**src/rtl/mem_port_arbiter.sv**
```systemverilog
// Round-robin arbiter sharing one memory port between instruction fetch and load/store.
// Optional response watchdog enabled by defining MEM_TIMEOUT_EN.
module mem_port_arbiter #(
  parameter int unsigned XLEN           = 32,
  parameter int unsigned TIMEOUT_CYCLES = 15
) (
  input  logic            clk,
  input  logic            n_rst,
  input  logic            i_if_req_valid,
  output logic            o_if_req_ready,
  input  logic [XLEN-1:0] i_if_addr,
  output logic            o_if_rsp_valid,
  output logic [XLEN-1:0] o_if_rsp_data,
  input  logic            i_d_req_valid,
  output logic            o_d_req_ready,
  input  logic            i_d_we,
  input  logic [XLEN-1:0] i_d_addr,
  input  logic [XLEN-1:0] i_d_wdata,
  output logic            o_d_rsp_valid,
  output logic [XLEN-1:0] o_d_rsp_data,
  output logic            o_mem_req_valid,
  input  logic            i_mem_req_ready,
  output logic            o_mem_we,
  output logic [XLEN-1:0] o_mem_addr,
  output logic [XLEN-1:0] o_mem_wdata,
  input  logic            i_mem_rsp_valid,
  input  logic [XLEN-1:0] i_mem_rsp_data,
  output logic            o_bus_error
);

  typedef enum logic [1:0] {StIdle, StReq, StRsp} state_e;

  localparam logic OwnFetch = 1'b0;
  localparam logic OwnData  = 1'b1;

  state_e          r_state;
  logic            r_owner;
  logic            r_last_grant;
  logic            r_we;
  logic [XLEN-1:0] r_addr;
  logic [XLEN-1:0] r_wdata;

  logic            w_grant_if;
  logic            w_grant_d;
  logic            w_accept_if;
  logic            w_accept_d;
  logic            w_rsp_normal;
  logic            w_timeout;
  logic            w_rsp_done;
  logic [XLEN-1:0] w_rsp_data;

  // On a tie the side that did not win last time gets the port.
  assign w_grant_if = i_if_req_valid && (!i_d_req_valid || (r_last_grant == OwnData));
  assign w_grant_d  = i_d_req_valid && (!i_if_req_valid || (r_last_grant == OwnFetch));

  assign o_if_req_ready = n_rst && (r_state == StIdle) && w_grant_if;
  assign o_d_req_ready  = n_rst && (r_state == StIdle) && w_grant_d;
  assign w_accept_if    = i_if_req_valid && o_if_req_ready;
  assign w_accept_d     = i_d_req_valid && o_d_req_ready;

  assign o_mem_req_valid = n_rst && (r_state == StReq);
  assign o_mem_we        = r_we;
  assign o_mem_addr      = r_addr;
  assign o_mem_wdata     = r_wdata;

  assign w_rsp_normal = n_rst && (r_state == StRsp) && i_mem_rsp_valid;

`ifdef MEM_TIMEOUT_EN
  logic [7:0] r_cnt;
  logic       r_bus_error;

  assign w_timeout = n_rst && (r_state == StRsp) && !i_mem_rsp_valid &&
                     (r_cnt == 8'(TIMEOUT_CYCLES));

  always_ff @(posedge clk) begin
    if (!n_rst) begin
      r_cnt       <= '0;
      r_bus_error <= 1'b0;
    end else begin
      if (r_state != StRsp) begin
        r_cnt <= '0;
      end else if (!i_mem_rsp_valid) begin
        r_cnt <= r_cnt + 8'd1;
      end
      if (w_timeout) begin
        r_bus_error <= 1'b1;
      end
    end
  end

  assign o_bus_error = r_bus_error;
`else
  logic w_unused_timeout;
  assign w_unused_timeout = ^TIMEOUT_CYCLES;
  assign w_timeout        = 1'b0;
  assign o_bus_error      = 1'b0;
`endif

  assign w_rsp_done = w_rsp_normal || w_timeout;
  // Store acks and timeouts carry zero data.
  assign w_rsp_data = (w_rsp_normal && !((r_owner == OwnData) && r_we)) ? i_mem_rsp_data : '0;

  assign o_if_rsp_valid = w_rsp_done && (r_owner == OwnFetch);
  assign o_d_rsp_valid  = w_rsp_done && (r_owner == OwnData);
  assign o_if_rsp_data  = o_if_rsp_valid ? w_rsp_data : '0;
  assign o_d_rsp_data   = o_d_rsp_valid ? w_rsp_data : '0;

  always_ff @(posedge clk) begin
    if (!n_rst) begin
      r_state      <= StIdle;
      r_owner      <= OwnFetch;
      r_last_grant <= OwnData;
      r_we         <= 1'b0;
      r_addr       <= '0;
      r_wdata      <= '0;
    end else begin
      case (r_state)
        StIdle: begin
          if (w_accept_if) begin
            r_owner      <= OwnFetch;
            r_last_grant <= OwnFetch;
            r_we         <= 1'b0;
            r_addr       <= i_if_addr;
            r_wdata      <= '0;
            r_state      <= StReq;
          end else if (w_accept_d) begin
            r_owner      <= OwnData;
            r_last_grant <= OwnData;
            r_we         <= i_d_we;
            r_addr       <= i_d_addr;
            r_wdata      <= i_d_wdata;
            r_state      <= StReq;
          end
        end
        StReq: begin
          if (i_mem_req_ready) begin
            r_state <= StRsp;
          end
        end
        StRsp: begin
          if (w_rsp_done) begin
            r_state <= StIdle;
          end
        end
        default: r_state <= StIdle;
      endcase
    end
  end

endmodule

```
**config.mk**
```make
export PLATFORM = asap7
export DESIGN_NAME = mem_port_arbiter
export DESIGN_NICKNAME = d
export VERILOG_FILES = /design/src/rtl/mem_port_arbiter.sv
export SDC_FILE = /design/constraint.sdc
export NUM_CORES = 1
export LEC_CHECK = 0
export CAP_MARGIN = 20
export CORE_ASPECT_RATIO = 0.75
export CORE_MARGIN = 1.5
export CORE_UTILIZATION = 50
export CORNER = TC
export CTS_CLUSTER_DIAMETER = 20
export DETAILED_ROUTE_END_ITERATION = 16
export DONT_BUFFER_PORTS = 1
export PLACE_DENSITY = 0.75
export SLEW_MARGIN = 20
export SYNTH_ARGS = -nofsm -noshare
export SYNTH_HDL_FRONTEND = slang
export SYNTH_SLANG_ARGS = --single-unit
```
**constraint.sdc**
```tcl
# times in ps, capacitances in fF
create_clock -name clk -period 300 [get_ports clk]
set_clock_uncertainty 15 [all_clocks]
set_input_delay 15 -clock clk [delete_from_list [all_inputs] [get_ports clk]]
set_output_delay 15 -clock clk [all_outputs]
set_load 0.5 [all_outputs]
```
==> results of run 1 <==
## layer usage
layer | up-vias | global-route usage [%] | share of wire, %
M7 | - | 0 | 0
M6 | 0 | 0 | 0
M5 | 2 | 6.332 | 10
M4 | 152 | 6.988 | 14
M3 | 469 | 18.41 | 46
M2 | 2398 | 17.93 | 30
M1 | 1867 | - | -
## timing repair
item                                    4_1_cts  5_1_grt
endpoints found under the hold margin        69       67
resized for setup                             5        8
pin swaps                                     0        1
endpoints found under the setup margin       64       67
setup buffers                                 1        3
cloned                                        0        3
hold buffers                                102      124
## power groups by stage
stage	clock network (mW)	registers, mW	logic [mW]
after floorplan	0	0.322	0.102
after global placement	0	0.323	0.104
after detailed placement	0	0.323	0.104
after CTS	0.177	0.311	0.135
after global routing	0.184	0.313	0.183
final	0.175	0.312	0.176
## worst max-delay path: cells and delay by family, from the launching register on
kind | cells | cell delay, ps
and+or+nand+nor | 3 | 92
buffers and inverters | 3 | 87
DFF | 1 | 58
AOI/OAI and AO/OA | 1 | 31
## layout by cell type (no fill, tap or decap)
| cell | count |
|---|---|
| AND2x2 | 128 |
| AND2x4 | 1 |
| AND3x1 | 4 |
| AND3x2 | 1 |
| AND4x2 | 1 |
| AO21x1 | 33 |
| AO22x1 | 33 |
| AOI21x1 | 1 |
| BUFx10 | 2 |
| BUFx2 | 226 |
| BUFx3 | 7 |
| BUFx4 | 9 |
| BUFx4f | 1 |
| BUFx6f | 6 |
| DFFHQNx1 | 69 |
| INVx1 | 72 |
| INVx3 | 3 |
| INVx5 | 1 |
| NAND2x1 | 33 |
| NAND3x1 | 1 |
| NOR2x1 | 1 |
| OA211x2 | 35 |
| OAI21x1 | 1 |
| OR3x1 | 3 |
| TIELOx1 | 1 |
## through the flow
| stage | setup slack [ps] | power (mW) | TNS [ps] |
|---|---|---|---|
| 3_5_place_dp | 31.59 | 0.4273 | 0 |
| 4_1_cts | 0.8337 | 0.6236 | 0 |
| 5_1_grt | -4.952 | 0.6805 | -103.7 |
| 3_3_place_gp | 36.54 | 0.4265 | 0 |
| 6_report | 3.972 | 0.6631 | 0 |
| 2_1_floorplan | 40.59 | 0.4236 | 0 |
## final cells by class
cell class	instances	area [sq um]	area share [%]
multi-input combinational	276	26.84	37.41
sequential	69	20.12	28.04
timing repair buffer	240	18.17	25.32
inverter	73	3.222	4.491
tap	64	1.866	2.601
clock buffer	11	1.239	1.727
clock inverter	3	0.2479	0.3455
tie	1	0.04374	0.06096
## path summary, 6_finish.rpt
check,depth (start not counted),start,to,slack [ps]
setup / recovery,7,r_state[1],o_mem_addr[21],4
hold / removal,3,i_if_addr[2],o_mem_addr[2],-14
setup reg to reg,7,r_state[1],o_mem_addr[21],4
hold reg to reg,2,o_mem_addr[7],o_mem_addr[7],68
## sequential cells by signal, summed over array words and instances (netlist names)
signal,count
r_state,2
r_owner,1
o_mem_addr,32
r_last_grant,1
o_mem_wdata,32
o_mem_we,1
## Yosys cell counts
library cell,number
AND2x2,129
INVx1,72
DFFHQNx1,69
OA211x2,34
AO21x1,33
AO22x1,33
NAND2x1,33
BUFx2,26
AND3x1,4
BUFx3,4
BUFx6f,3
OR3x1,3
AND3x2,1
AND4x1,1
AOI21x1,1
BUFx4f,1
INVx3,1
NAND3x1,1
NOR2x1,1
OAI21x1,1
TIELOx1,1
## cells by family (layout without fill, tap and decap cells)
group	after synthesis	after routing
compound gates	102	103
buf+inv	107	327
flops	69	69
other cells	1	1
simple gates	173	173
==> flow_summary_export.csv, run 1 <==
group,metric,value,unit
run_status,status,"complete, but fails checks",
run_status,violations,"hold timing",
finish,syn2layout_area_growth,35.79,%
yosys,synth_comb_area_leader,"simple AND/OR/NAND/NOR gates",
critical_path,cp_max_fo,33,
global_route,grt_pass1_wl,2213,um
yosys,ys_seq_area_share,38.08,%
yosys,synth_top_area_share,38.08,%
sta,whs,-13.87,ps
route,drt_wl_total,1806,um
power_and_ir_drop,power_density,9242,mW/mm^2
yosys,ys_warn_count,1,
critical_path,slowest_stage,"DFFHQNx1",
place,dp_hpwl,1088,um
floorplanning,design.die.area,177.0,sq um
route,vias,4888,
clock_network,htreeDepth,3,
floorplanning,start_util,51.71,%
finish,drive_gt1_share,62.56,%
power_and_ir_drop,p_int,0.4811,mW
yosys,ys_seq_elements,69,
power_and_ir_drop,power_frac_seq,47.1,%
route,drcViolationCount,0,
place,io_buffers,0,
sta,hold_viol_final,11,
finish,stdcell_count,737,
route,avgViaCountPerCell,6.632,
finish,final_nets,805,
critical_path,end_kind,"flop",
finish,fillers,413,
floorplanning,die_h,11.90,um
place,dp_cells,490,
clock_network,cts_tree,"done",
finish,final_core_util,70.22,%
clock_network,cts_made_buffers,9,
floorplanning,placementRows,32,
clock_network,cts_sinks,69,
sta,maxSlewViolCount,0,
finish,num_antenna_cells,0,
power_and_ir_drop,clock_power_share,26.4,%
route,wl_per_cell,2.450,um
critical_path,required,340,ps
critical_path,critPathLaunchType,"flop",
route,m3_wirelength,823,um
route,postRouteAntennaNets,0,
yosys,synth_xor_area_share,0,%
yosys,synth_compound_area_share,21.61,%
sta,timing.final.crit_share,98.68,%
critical_path,critPathArrivalTime,336,ps
clock_network,root_buffer,"BUFx4",
floorplanning,core,102.2,sq um
yosys,yosys.area.top_type,"DFFHQNx1",
yosys,synthSimpleGateAreaFrac,28.84,%
sta,finalSetupViolCount,0,
global_route,first_global_vias,4081,
floorplanning,dieWidth,14.87,um
sta,max_freq,3378,MHz
yosys,yosys.area_share.adder,0,%
sta,worst-slew-pin-transition,211.4,ps
power_and_ir_drop,switchingPower,0.1819,mW
route,dr.pass1.iters,4,
critical_path,crit_type,"reg -> reg",
clock_network,clockBufferDepth,2,
clock_network,path_clk_slew,23,ps
yosys,syn-instance-count,452,
global_route,grt_max_degree,69,
floorplanning,io_pins,270,
yosys,syn_nets,587,
global_route,gr-total-overflow,0,
power_and_ir_drop,peakVddDrop,0.003483,V
sta,rsz0062_at_grt,"true",
critical_path,cpPeakStageDelay,58,ps
place,gp_congestion,0.5587,
sta,slew_headroom,33.95,%
route,first_iter_violations,84,
critical_path,path_common_cell,"BUFx3",
finish,post-route-cell-area,71.75,sq um
yosys,synthTopCellsByArea,"DFFHQNx1 38%, AND2x2 21%, AO22x1 8.2%",
route,wl_m2,545,um
critical_path,crit_chain,"BUFx3, AND3x2, NAND3x1, BUFx3, AND2x2, BUFx2, OA211x2",
clock_network,clk_latency,63,ps
power_and_ir_drop,swShare,27.43,%
yosys,syn-mean-instance-area,0.1169,sq um
sta,fin_crit,296.0,ps
power_and_ir_drop,pwr-share-comb,26.5,%
power_and_ir_drop,power_leakage,68.01,nW
job,maxCapViolCount,0,
yosys,synthDistinctLibCells,21,
global_route,grt_usage,10.00,%
worst_hold_path,hp-class,"in -> reg",
place,dpl-instance-area,52.78,sq um
yosys,syn_area,52.84,sq um
route,wl_m4,255,um
Power figures use the tool's default switching activity.
==> run 2, diff against run 1 <==
--- a/config.mk
+++ b/config.mk
@@ -14,6 +14,7 @@
 export DETAILED_ROUTE_END_ITERATION = 16
 export DONT_BUFFER_PORTS = 1
 export PLACE_DENSITY = 0.75
+export RECOVER_POWER = 100
 export SLEW_MARGIN = 20
 export SYNTH_ARGS = -nofsm -noshare
 export SYNTH_HDL_FRONTEND = slang
==> run 2 against run 1 <==
- the flow still finishes with violations (hold timing)
- sequential share of layout area is essentially flat
- worst hold slack lost 0.081 ps
- wire length shrank 0.22%
- design area is essentially flat
- critical endpoint unchanged
- utilization is essentially flat
- global-route usage is the same
- flip-flop and latch count is the same
- worst setup slack lost 0.28 ps
- clock power is essentially flat
- critical path depth is the same
- combinational power is essentially flat
==> flow_summary_export.csv, run 2 (synthesis results as in run 1) <==
group,metric,value,unit
run_status,status,"complete, but fails checks",
run_status,violations,"hold timing",
finish,drive_gt1_share,62.56,%
critical_path,cp-endpoint,"o_mem_addr[21]",
finish,fillers,414,
critical_path,cpPeakStageDelay,58,ps
sta,maxSlewViolCount,0,
floorplanning,design.die.area,177.0,sq um
finish,num_antenna_cells,0,
global_route,grt_pass1_wl,2213,um
job,maxCapViolCount,0,
critical_path,required,340,ps
power_and_ir_drop,power_density,9238,mW/mm^2
finish,syn2layout_area_growth,35.76,%
worst_hold_path,hp-class,"in -> reg",
critical_path,cp_top_family,"simple AND/OR/NAND/NOR gates",
critical_path,critPathLaunch,"r_state[1]",
route,drt_wl_total,1802,um
floorplanning,dieWidth,14.87,um
clock_network,cts_sinks,69,
floorplanning,die_h,11.90,um
critical_path,r2r_slack,4,ps
floorplanning,io_pins,270,
route,wl_per_cell,2.445,um
global_route,gr-total-overflow,0,
sta,hold_viol_final,11,
clock_network,clockBufferDepth,2,
global_route,grt_max_degree,69,
finish,regArea,20.12,sq um
critical_path,end_kind,"flop",
critical_path,crit_type,"reg -> reg",
sta,slew_headroom,36.29,%
route,drcViolationCount,0,
clock_network,root_buffer,"BUFx4",
place,io_buffers,0,
sta,setup_tns,0,ps
route,postRouteAntennaNets,0,
critical_path,path_common_cell,"BUFx3",
clock_network,cts_made_buffers,9,
sta,finalSetupViolCount,0,
sta,timing.final.crit_share,98.77,%
finish,multi_input_area,26.84,sq um
finish,final_nets,805,
critical_path,critPathLaunchType,"flop",
critical_path,r2r.worst_path.cells,7,
route,wl_m4,256,um
power_and_ir_drop,p_total,0.6627,mW
critical_path,crit_buf_inv,3,
floorplanning,start_util,51.71,%
critical_path,path_depth,7,
clock_network,clk_latency,62,ps
finish,final_common_cell,"BUFx2",
route,avgViaCountPerCell,6.619,
route,m3_wirelength,821,um
route,wl_m2,542,um
critical_path,cp_max_fo,33,
floorplanning,placementRows,32,
power_and_ir_drop,power_leakage,67.97,nW
critical_path,r2r_start,"r_state[1]",
critical_path,r2r-end,"o_mem_addr[21]",
global_route,grt_usage,10.00,%
clock_network,cts_tree,"done",
route,vias,4878,
critical_path,slowest_stage,"DFFHQNx1",
route,dr.pass1.iters,4,
global_route,first_global_vias,4081,
clock_network,path_clk_slew,24,ps
floorplanning,core,102.2,sq um
critical_path,critPathArrivalTime,337,ps
finish,mostFrequentLayoutCells,"227 x BUFx2, 128 x AND2x2, 72 x INVx1, 69 x DFFHQNx1, 35 x OA211x2",
sta,whs,-13.95,ps
power_and_ir_drop,peakVddDrop,0.003484,V
sta,max_freq,3375,MHz
place,gp_congestion,0.5587,
critical_path,crit_chain,"BUFx3, AND3x2, NAND3x1, BUFx3, AND2x2, BUFx2, OA211x2",
place,dp_hpwl,1088,um
sta,worst-slew-pin-transition,203.9,ps
route,first_iter_violations,78,
sta,rsz0062_at_grt,"true",
sta,fin_crit,296.3,ps
clock_network,htreeDepth,3,
[run 2: where the power goes]
part           internal [mW]  switching [mW]
logic                  0.103          0.0729
registers              0.300          0.0124
clock network         0.0787          0.0964
[run 2: area by class of cell]
| class | instances | area share [%] |
|---|---|---|
| timing repair buffer | 240 | 25.30 |
| tie | 1 | 0.06098 |
| inverter | 73 | 4.492 |
| sequential | 69 | 28.05 |
| tap | 64 | 2.602 |
| multi-input combinational | 276 | 37.42 |
| clock inverter | 3 | 0.3455 |
| clock buffer | 11 | 1.728 |
[run 2: worst min path at each step]
stage,depth (start not counted),end,from
floorplan,2,r_state[1],i_mem_rsp_valid
global placement,1,o_mem_wdata[22],n_rst
detailed placement,1,o_mem_wdata[21],n_rst
CTS,2,o_mem_wdata[21],i_d_wdata[21]
global route,3,o_mem_addr[2],i_if_addr[2]
finish,3,o_mem_addr[2],i_if_addr[2]
[run 2: routing by layer]
layer | global-route usage (%) | vias to the layer above | share of wire (%)
M6 | 0 | 0 | 0
M5 | 6.332 | 2 | 10
M1 | - | 1867 | -
M4 | 6.988 | 150 | 14
M7 | 0 | - | 0
M2 | 17.93 | 2384 | 30
M3 | 18.41 | 475 | 46
[run 2: worst min-delay path: cells and delay by family]
kind | cells | cell delay (ps)
AOI/OAI and AO/OA | 2 | 49
buffers and inverters | 1 | 15
[run 2: through the flow]
stage          instances  setup WS (ps)  instance area [sq um]  utilization, %
2_1_floorplan        452          40.59                  52.84               -
6_report             737          3.693                  71.73           70.21
4_1_cts              607         0.8337                  61.88           60.56
3_5_place_dp         490          31.59                  52.78           51.66
5_1_grt              737         -4.952                  71.73           70.21
3_3_place_gp         490          36.54                  52.78           51.66
[run 2: what timing repair did]
action,CTS,global route
gates cloned,0,3
hold endpoints to repair,69,67
pin swaps,0,1
endpoints found under the setup margin,64,67
hold buffers,102,124
gates resized for setup,5,8
setup buffers,1,3
==> run 3, diff against run 2 <==
--- a/config.mk
+++ b/config.mk
@@ -6,14 +6,14 @@
 export NUM_CORES = 1
 export LEC_CHECK = 0
 export CAP_MARGIN = 20
-export CORE_ASPECT_RATIO = 0.75
+export CORE_ASPECT_RATIO = 1.4
 export CORE_MARGIN = 1.5
-export CORE_UTILIZATION = 50
+export CORE_UTILIZATION = 57
 export CORNER = TC
 export CTS_CLUSTER_DIAMETER = 20
 export DETAILED_ROUTE_END_ITERATION = 16
 export DONT_BUFFER_PORTS = 1
-export PLACE_DENSITY = 0.75
+export PLACE_DENSITY = 0.85
 export RECOVER_POWER = 100
 export SLEW_MARGIN = 20
 export SYNTH_ARGS = -nofsm -noshare
==> constraint.sdc (replaced) <==
# times in ps, capacitances in fF
create_clock -name clk -period 256 [get_ports clk]
set_clock_uncertainty 15 [all_clocks]
set_input_delay 12.8 -clock clk [delete_from_list [all_inputs] [get_ports clk]]
set_output_delay 12.8 -clock clk [all_outputs]
set_load 0.5 [all_outputs]
==> run 3 against run 2 <==
- the run ends with hold timing, setup timing unresolved
- die area fell by 9.4%
- final cell count rose by 8.5%
- sequential share of layout area decreased by 3.4 points
- flip-flop and latch count unchanged
- sequential power rose by 18%
- worst setup slack worse by 52 ps
- worst hold slack worse by 2.4 ps
- combinational power rose by 37%
- clock-buffer cell count is 3 higher
- critical path type is now reg -> out
- critical endpoint is now o_d_rsp_data[24]
==> flow_summary_export.csv, run 3 (synthesis results as in run 1) <==
group,metric,value,unit
run_status,status,"complete, but fails checks",
run_status,violations,"hold timing, setup timing",
power_and_ir_drop,power_leakage,86.74,nW
critical_path,r2r_slack,-17,ps
clock_network,path_clk_slew,24,ps
sta,setup_tns,-3204,ps
route,avgViaCountPerCell,7.020,
clock_network,cts_tree,"done",
power_and_ir_drop,swShare,26.33,%
sta,max_freq,3284,MHz
sta,worst-slew-pin-transition,204.6,ps
critical_path,cp_max_fo,8,
critical_path,crit_chain,"BUFx3, INVx2, AND3x4, AND4x2, BUFx6f, AND2x2",
route,first_iter_violations,111,
sta,timing.final.crit_share,119.0,%
finish,post-route-cell-area,81.75,sq um
sta,hold_viol_final,26,
critical_path,r2r-end,"o_mem_addr[8]",
sta,finalSetupViolCount,105,
global_route,gr-total-overflow,0,
route,wl_m4,404,um
worst_hold_path,worstHoldStart,"i_if_addr[22]",
clock_network,htreeDepth,3,
place,dp_cells,513,
clock_network,cts_sinks,69,
route,postRouteAntennaNets,0,
global_route,grt_usage,11.87,%
critical_path,cpPeakStageDelay,56,ps
place,io_buffers,0,
route,drcViolationCount,0,
critical_path,critPathLaunchType,"flop",
power_and_ir_drop,power_frac_seq,41.8,%
finish,mostFrequentLayoutCells,"247 x BUFx2, 86 x AND2x2, 71 x INVx1, 69 x DFFHQNx1, 43 x AND2x4",
critical_path,r2r_start,"r_state[1]",
floorplanning,io_pins,270,
finish,final_nets,849,
place,dp_hpwl,1116,um
power_and_ir_drop,peakVddDrop,0.005167,V
floorplanning,start_util,58.93,%
route,dr.pass1.iters,4,
power_and_ir_drop,p_total,0.8785,mW
global_route,grt_max_degree,69,
critical_path,path_depth,6,
clock_network,clockBufferDepth,2,
global_route,grt_pass1_wl,2405,um
floorplanning,core,89.67,sq um
finish,stdcell_count,800,
floorplanning,dieWidth,11.14,um
critical_path,end_kind,"output pin",
critical_path,slowest_stage,"DFFHQNx1",
floorplanning,placementRows,41,
route,vias,5616,
clock_network,clk_latency,62,ps
sta,maxSlewViolCount,0,
worst_hold_path,whs_path_depth,3,
global_route,first_global_vias,4296,
critical_path,required,228,ps
power_and_ir_drop,switchingPower,0.2313,mW
sta,fin_crit,304.6,ps
critical_path,crit_buf_inv,3,
finish,syn2layout_area_growth,54.72,%
sta,rsz0062_at_grt,"true",
power_and_ir_drop,pwr-share-comb,27.3,%
power_and_ir_drop,clock_power_share,30.9,%
floorplanning,design.die.area,160.3,sq um
sta,slew_headroom,36.05,%
job,maxCapViolCount,0,
worst_hold_path,min_to,"o_mem_addr[22]",
finish,fillers,246,
critical_path,crit_type,"reg -> out",
sta,whs,-16.39,ps
power_and_ir_drop,power_density,10750,mW/mm^2
finish,num_antenna_cells,0,
clock_network,root_buffer,"BUFx4",
route,drt_wl_total,2205,um
route,m3_wirelength,1061,um
finish,drive_gt1_share,65.32,%
place,dpl-instance-area,54.08,sq um
finish,final_common_cell,"BUFx2",
route,wl_m2,583,um
critical_path,critPathLaunch,"r_state[1]",
clock_network,cts_made_buffers,9,
sta,setup_ws,-48.55,ps
worst_hold_path,hp-class,"in -> reg",
critical_path,cp_top_family,"simple AND/OR/NAND/NOR gates",
critical_path,critPathArrivalTime,277,ps
place,gp_congestion,0.5442,
floorplanning,die_h,14.39,um
power_and_ir_drop,p_int,0.6471,mW
critical_path,r2r.worst_path.cells,6,
route,wl_per_cell,2.756,um
[run 3: cell type report]
class	instances	area [sq um]	area share, %
Clock inverter	1	0.07290	0.08917
Timing Repair inverter	2	0.1312	0.1605
Clock buffer	14	2.041	2.497
Timing Repair Buffer	283	24.17	29.57
Tie cell	1	0.04374	0.05350
Sequential cell	69	20.12	24.61
Tap cell	82	2.391	2.925
Multi-Input combinational cell	275	29.51	36.10
Inverter	73	3.266	3.995
[run 3: how the worst max path moves through the flow]
stage | to | slack (ps)
5_1_grt | o_d_rsp_data[24] | -55
2_1_floorplan | o_mem_addr[10] | 3
3_5_place_dp | o_mem_addr[26] | 11
6_report | o_d_rsp_data[24] | -49
3_3_place_gp | o_mem_addr[14] | 16
4_1_cts | o_d_rsp_data[21] | -45
[run 3: worst register-to-register path: stages (launching register included)]
cell      delay (ps)
DFFHQNx1          56
BUFx3             23
AND3x4            27
NAND3x1           32
INVx2             45
AO21x1            36
OA211x2           32
[run 3: power by group through the flow]
| stage | sequential, mW | clock (mW) | combinational [mW] |
|---|---|---|---|
| after floorplan | 0.377 | 0 | 0.120 |
| final | 0.367 | 0.272 | 0.240 |
| after detailed placement | 0.378 | 0 | 0.127 |
| after global placement | 0.378 | 0 | 0.125 |
| after global routing | 0.368 | 0.278 | 0.246 |
| after CTS | 0.365 | 0.268 | 0.164 |
[run 3: per-layer routing]
metal	vias up	global-route usage, %	part of all wire, %
M7	-	0	0
M3	720	22.85	48
M1	1953	-	-
M2	2791	21.74	26
M5	0	5.721	7.0
M4	152	8.312	18
M6	0	0	0
[run 3: repair_timing]
item,4_1_cts,5_1_grt
gates resized for setup,45,65
endpoints found under the hold margin,69,66
setup buffers,3,6
hold buffers,109,135
endpoints found under the setup margin,65,107
pin swaps,12,42
gates cloned,6,13
[run 3: metrics by stage]
stage               utilization [%]  hold WS (ps)  worst slack [ps]
global placement              60.31         10.94             15.97
finish                        91.17        -16.39            -48.55
floorplan                         -         10.27             2.851
global route                  91.17        -18.91            -55.07
detailed placement            60.31         10.72             11.33
CTS                           74.73        -28.84            -45.02
